[config.mk]
export PLATFORM = ihp-sg13g2
export DESIGN_NAME = pipelined_adder
export DESIGN_NICKNAME = d
export VERILOG_FILES = /design/src/rtl/pipelined_adder.sv
export SDC_FILE = /design/constraint.sdc
export NUM_CORES = 1
export LEC_CHECK = 0
export BUFFER_PORTS_ARGS = -buffer_cell sg13g2_buf_4
export CAP_MARGIN = 20
export CORE_MARGIN = 22
export CORE_UTILIZATION = 54
export CTS_BUF_LIST = sg13g2_buf_4
export DETAILED_ROUTE_END_ITERATION = 6
export GPL_TIMING_DRIVEN = 0
export HOLD_SLACK_MARGIN = 0.15
export PLACE_DENSITY = 0.82
export SLEW_MARGIN = 20
export SYNTH_ARGS = -nofsm -noshare
export SYNTH_HDL_FRONTEND = slang
export SYNTH_SLANG_ARGS = --single-unit
[constraint.sdc]
create_clock -name clk -period 0.8 [get_ports clk]
set_input_delay 0.04 -clock clk [delete_from_list [all_inputs] [get_ports clk]]
set_output_delay 0.04 -clock clk [all_outputs]
set_load 0.02 [all_outputs]
[src/rtl/pipelined_adder.sv]
// pipelined_adder: WIDTH-bit add/subtract split into STAGES carry-chain chunks.
// Each stage adds one chunk. The carry out of a chunk is registered and feeds
// the next chunk. Unprocessed operand chunks, completed result chunks and the
// sub flag travel down the pipe with their operation, so every bit of a result
// reaches the output in the same cycle. A valid/ready handshake stalls the
// whole pipe at once.
module pipelined_adder #(
  parameter int WIDTH  = 8,
  parameter int STAGES = 4
) (
  input  logic                             clk,
  input  logic                             rst,
  input  logic                             in_valid,
  output logic                             in_ready,
  input  logic [WIDTH-1:0]                 a,
  input  logic [WIDTH-1:0]                 b,
  input  logic                             sub,
  output logic                             out_valid,
  input  logic                             out_ready,
  output logic [WIDTH:0]                   sum,
  output logic [$clog2(STAGES+1)-1:0]      count
);

  localparam int C    = WIDTH / STAGES;
  localparam int CW   = $clog2(STAGES + 1);
  localparam int LAST = STAGES - 1;

  logic              stall;
  logic              in_xfer;
  logic              out_xfer;
  logic [WIDTH-1:0]  b_eff;

  logic [STAGES-1:0] vld_q, vld_d;
  logic [STAGES-1:0] cry_q, cry_d;
  logic [STAGES-1:0] sub_q, sub_d;
  logic [WIDTH-1:0]  opa_q [STAGES];
  logic [WIDTH-1:0]  opa_d [STAGES];
  logic [WIDTH-1:0]  opb_q [STAGES];
  logic [WIDTH-1:0]  opb_d [STAGES];
  logic [WIDTH-1:0]  res_q [STAGES];
  logic [WIDTH-1:0]  res_d [STAGES];
  logic [C:0]        part  [STAGES];
  logic [CW-1:0]     count_q, count_d;

  // The pipe freezes only when the result it is showing cannot leave.
  assign out_valid = vld_q[LAST];
  assign stall     = out_valid && !out_ready;
  assign in_ready  = !out_valid || out_ready;
  assign in_xfer   = in_valid && in_ready;
  assign out_xfer  = out_valid && out_ready;
  assign count     = count_q;

  // A subtract leaves the chain with carry = !borrow. Flipping it with the
  // delayed sub flag gives bit WIDTH = (a < b).
  assign sum = {cry_q[LAST] ^ sub_q[LAST], res_q[LAST]};

  // Per-stage chunk adders and the stage advance.
  // Subtract is a + ~b + 1: b is inverted on entry and sub is the stage-0 carry-in.
  always_comb begin
    b_eff = sub ? ~b : b;
    vld_d = vld_q;
    cry_d = cry_q;
    sub_d = sub_q;
    for (int k = 0; k < STAGES; k++) begin
      opa_d[k] = opa_q[k];
      opb_d[k] = opb_q[k];
      res_d[k] = res_q[k];
      part[k]  = '0;
    end

    part[0] = {1'b0, a[C-1:0]} + {1'b0, b_eff[C-1:0]} + {{C{1'b0}}, sub};
    for (int k = 1; k < STAGES; k++) begin
      part[k] = {1'b0, opa_q[k-1][k*C +: C]} + {1'b0, opb_q[k-1][k*C +: C]}
              + {{C{1'b0}}, cry_q[k-1]};
    end

    if (!stall) begin
      vld_d[0]          = in_valid;
      opa_d[0]          = a;
      opb_d[0]          = b_eff;
      sub_d[0]          = sub;
      cry_d[0]          = part[0][C];
      res_d[0]          = '0;
      res_d[0][C-1:0]   = part[0][C-1:0];
      for (int k = 1; k < STAGES; k++) begin
        vld_d[k]           = vld_q[k-1];
        opa_d[k]           = opa_q[k-1];
        opb_d[k]           = opb_q[k-1];
        sub_d[k]           = sub_q[k-1];
        cry_d[k]           = part[k][C];
        res_d[k]           = res_q[k-1];
        res_d[k][k*C +: C] = part[k][C-1:0];
      end
    end
  end

  // Occupancy counter: up on an accept alone, down on a delivery alone.
  always_comb begin
    count_d = count_q;
    if (in_xfer && !out_xfer) begin
      count_d = count_q + CW'(1);
    end else if (!in_xfer && out_xfer) begin
      count_d = count_q - CW'(1);
    end
  end

  // Pipeline registers. Reset flushes every in-flight operation.
  always_ff @(posedge clk) begin
    if (rst) begin
      vld_q   <= '0;
      cry_q   <= '0;
      sub_q   <= '0;
      count_q <= '0;
      for (int k = 0; k < STAGES; k++) begin
        opa_q[k] <= '0;
        opb_q[k] <= '0;
        res_q[k] <= '0;
      end
    end else begin
      vld_q   <= vld_d;
      cry_q   <= cry_d;
      sub_q   <= sub_d;
      count_q <= count_d;
      for (int k = 0; k < STAGES; k++) begin
        opa_q[k] <= opa_d[k];
        opb_q[k] <= opb_d[k];
        res_q[k] <= res_d[k];
      end
    end
  end

endmodule
==> flow_metrics.py <==
metrics = {
    "outcome": {
        "status": "finished with violations",
        "violations": "fanout limit, setup timing",
    },
    "cts": {
        "cts_tree": "done",
        "cts_buffer_depth": 2,
        "root_buffer": "buf_4",
        "cts.sinks": 59,
        "htreeDepth": 4,
        "clk_latency_ns": 0.30,
        "cts_buffers": 17,
        "clk_pin_slew_ns": 0.05,
    },
    "global_routing": {
        "grt_antenna_before_repair": 0,
        "grt_pass1_wl_um": 22100,
        "grt_overflow": 0,
        "grt_pass1_vias": 3052,
        "grt_max_degree": 17,
        "grt_util_all_layers": 0.0971,
    },
    "final_layout": {
        "multiInputGateArea_mm2": 0.00242,
        "final-seq-area_mm2": 0.00290,
        "drive_above_1_share": 0.368,
        "fin_util": 0.888,
        "fin_nets": 524,
        "design_area_mm2": 0.00872,
        "antenna_cells": 0,
        "nFillCells": 235,
        "syn2layout_area_growth_pct": 60.9,
    },
    "timing": {
        "drv_fanout": 1,
        "skew_ns": 0.0163,
        "worst_hold_slack_ns": 0.213,
        "max_slew.worst_pin.slew_ns": 0.268,
        "relSlewSlack": 0.893,
        "finalCriticalPeriod_ns": 1.11,
        "drv_slew": 0,
        "max_freq_mhz": 904,
        "finalSetupViolations": 60,
        "finalCritPeriodShare": 1.38,
        "rsz0062_at_grt": "true",
        "worst_slack_ns": -0.307,
        "final-hold-violation-count": 0,
    },
    "pwr": {
        "clock_power_share": 0.262,
        "seqPwrFrac": 0.628,
        "swShare": 0.212,
        "p_leak_nw": 179,
        "p_int_w": 0.00536,
        "power.density_mw_per_mm2": 781,
        "power_w": 0.00681,
        "p_comb_frac": 0.110,
        "peakVddDrop_mv": 6.31,
        "power_switching_w": 0.00144,
    },
    "routing": {
        "first_pass_iters": 5,
        "num_vias": 3347,
        "ant_nets": 0,
        "drc": 0,
        "avgRoutedWirePerCell_um": 34.1,
        "route.final.wire_length_um": 17600,
        "drt_iter0_markers": 415,
        "viasPerCell": 6.49,
    },
    "floorplanning": {
        "initial_core_util": 0.552,
        "die-area_mm2": 0.0208,
        "core_region_area_mm2": 0.00981,
        "n_tap_cell": 0,
        "rows": 26,
        "io_pins": 35,
        "chipHeight_um": 144,
        "die_width_um": 144,
    },
    "worst_setup_path": {
        "start_kind": "flop",
        "regToRegStartpoint": "vld_q[3]",
        "cp.required_ns": 0.97,
        "setup.worst_path.end": "opa_q[0][23]",
        "crit_arrival_ns": 1.27,
        "r2r_cells": 9,
        "crit_top_cell": "buf_16",
        "ff2ff_setup_slack_ns": -0.31,
        "path_class": "reg2reg",
        "crit_path_start": "vld_q[3]",
        "slowest_stage": "dfrbpq_2",
        "cp_slowest_stage_delay_ns": 0.19,
        "cp_cell_sequence": "nor2b_2, buf_8, buf_16, buf_1, buf_8, buf_16, buf_16, nand2_1, a21oi_2",
        "crit_path_end_kind": "flop",
        "path_max_fanout": 8,
        "reg2reg_to": "opa_q[0][23]",
    },
    "synth": {
        "ys_seq_area_frac": 0.533,
        "synth.most_common_cell": "nand2_1",
        "synth.area.top_cells": "dfrbpq_1 (53%), nand2_1 (12%), a21oi_1 (9.0%), buf_8 (5.2%), xnor2_1 (3.2%)",
        "ys.flop_type": "dfrbpq_1",
        "synth_top_area_cell": "dfrbpq_1",
        "synth_top_cells_by_count": "nand2_1 (87), dfrbpq_1 (59), a21oi_1 (54), nor2_1 (23), buf_1 (14)",
        "synth_cell_types": 27,
        "post-synth-top-area-fraction": 0.533,
        "synthesis.area_mm2": 0.00542,
        "synth_seq_cells": 59,
        "syn_inst": 320,
        "syn_avg_cell_area_um2": 16.9,
        "yosysWarnings": 1,
    },
    "run": {
        "cap_violations": 0,
    },
    "placement": {
        "dp_hpwl_um": 7770,
        "gp_congestion": 0.509,
        "pre_cts_ws_ns": -0.675,
        "io_buffers": 33,
        "dpl-instance-area_mm2": 0.00646,
    },
    "worst_hold_path": {
        "hold_class": "in2reg",
    },
}
==> power groups by stage <==
stage | clock (W) | combinational [W] | sequential (W)
2_1_floorplan | 0 | 0.000282 | 0.00428
3_3_place_gp | 0 | 0.000423 | 0.00428
3_5_place_dp | 0 | 0.000457 | 0.00429
4_1_cts | 0.00166 | 0.000601 | 0.00424
5_1_grt | 0.00187 | 0.000785 | 0.00428
6_report | 0.00179 | 0.000747 | 0.00427
==> layout by cell type (no fill, tap or decap), drive strengths merged, types with 3 or more instances in the layout <==
cell / count
a21o: 4
a21oi: 55
buf: 129
dfrbpq: 59
dlygate4sd3: 21
inv: 20
nand2: 88
nand3: 6
nor2: 23
nor2b: 3
nor3: 8
o21ai: 11
tiehi: 59
xnor2: 12
xor2: 9
==> cells by family (layout without fill, tap and decap cells) <==
group / after synthesis / count (layout) / share of synthesized area
other: 1 / 59 / 0.00134
buffers and inverters: 32 / 170 / 0.0898
AO/OA/AOI/OAI: 71 / 71 / 0.123
XOR/XNOR: 21 / 21 / 0.0563
AND/OR/NAND/NOR: 136 / 136 / 0.196
flip-flops: 59 / 59 / 0.533
==> sequential cells by signal, summed over array words and instances, names as in the netlist <==
register	count
sub_q	4
vld_q	4
res_q	20
cry_q	4
opb_q	12
opa_q	12
count	3
==> stage by stage <==
| step | instances | TNS [ns] |
|---|---|---|
| finish | 516 | -14.23 |
| global route | 516 | -15.95 |
| CTS | 508 | -11.55 |
| detailed placement | 430 | -35.07 |
| global placement | 411 | -0.0799 |
| floorplan | 378 | -0.0211 |
==> layer usage <==
layer | up-vias | part of all wire | wire length (um) | GRT usage
Metal3 | 338 | 0.37 | 6460 | 0.129
Metal5 | - | 0.00051 | 9 | 0
Metal2 | 1592 | 0.49 | 8660 | 0.265
Metal1 | 1415 | - | - | -
Metal4 | 2 | 0.14 | 2470 | 0.0136
==> how the worst min path moves through the flow <==
stage                     startpoint     endpoint  slack, ns  cells after the start
after floorplan                 a[2]  opa_q[0][2]       0.15                      2
after global placement          a[6]  opa_q[0][6]       0.22                      3
after detailed placement        a[4]  opa_q[0][4]       0.22                      3
after CTS                   in_valid     count[0]       0.16                      5
after global routing        in_valid     count[2]       0.22                      5
final                       in_valid     count[0]       0.21                      5
==> worst max-delay path: cells and delay by family, from the launching register on <==
kind                   cells  cell delay (ns)
AO/OA/AOI/OAI              1             0.09
AND/OR/NAND/NOR            2             0.20
buffers and inverters      6             0.50
flip-flops                 1             0.19
==> layout make-up <==
| type | instances | share of cell area |
|---|---|---|
| tie cells | 59 | 0.0491 |
| multi-input cells | 228 | 0.278 |
| clock inverters | 15 | 0.00937 |
| plain buffers | 23 | 0.0485 |
| inverters | 5 | 0.00645 |
| flip-flops and latches | 59 | 0.332 |
| clock buffers | 17 | 0.0283 |
| repair buffers | 110 | 0.248 |
==> what timing repair did <==
item | in CTS | in global routing
endpoints found under the setup margin | 58 | 62
hold buffers | 21 | 0
hold endpoints to repair | 23 | 0
pin swaps | 19 | 27
setup buffers | 27 | 12
resized for setup | 108 | 83
Power figures use the tool's default switching activity.
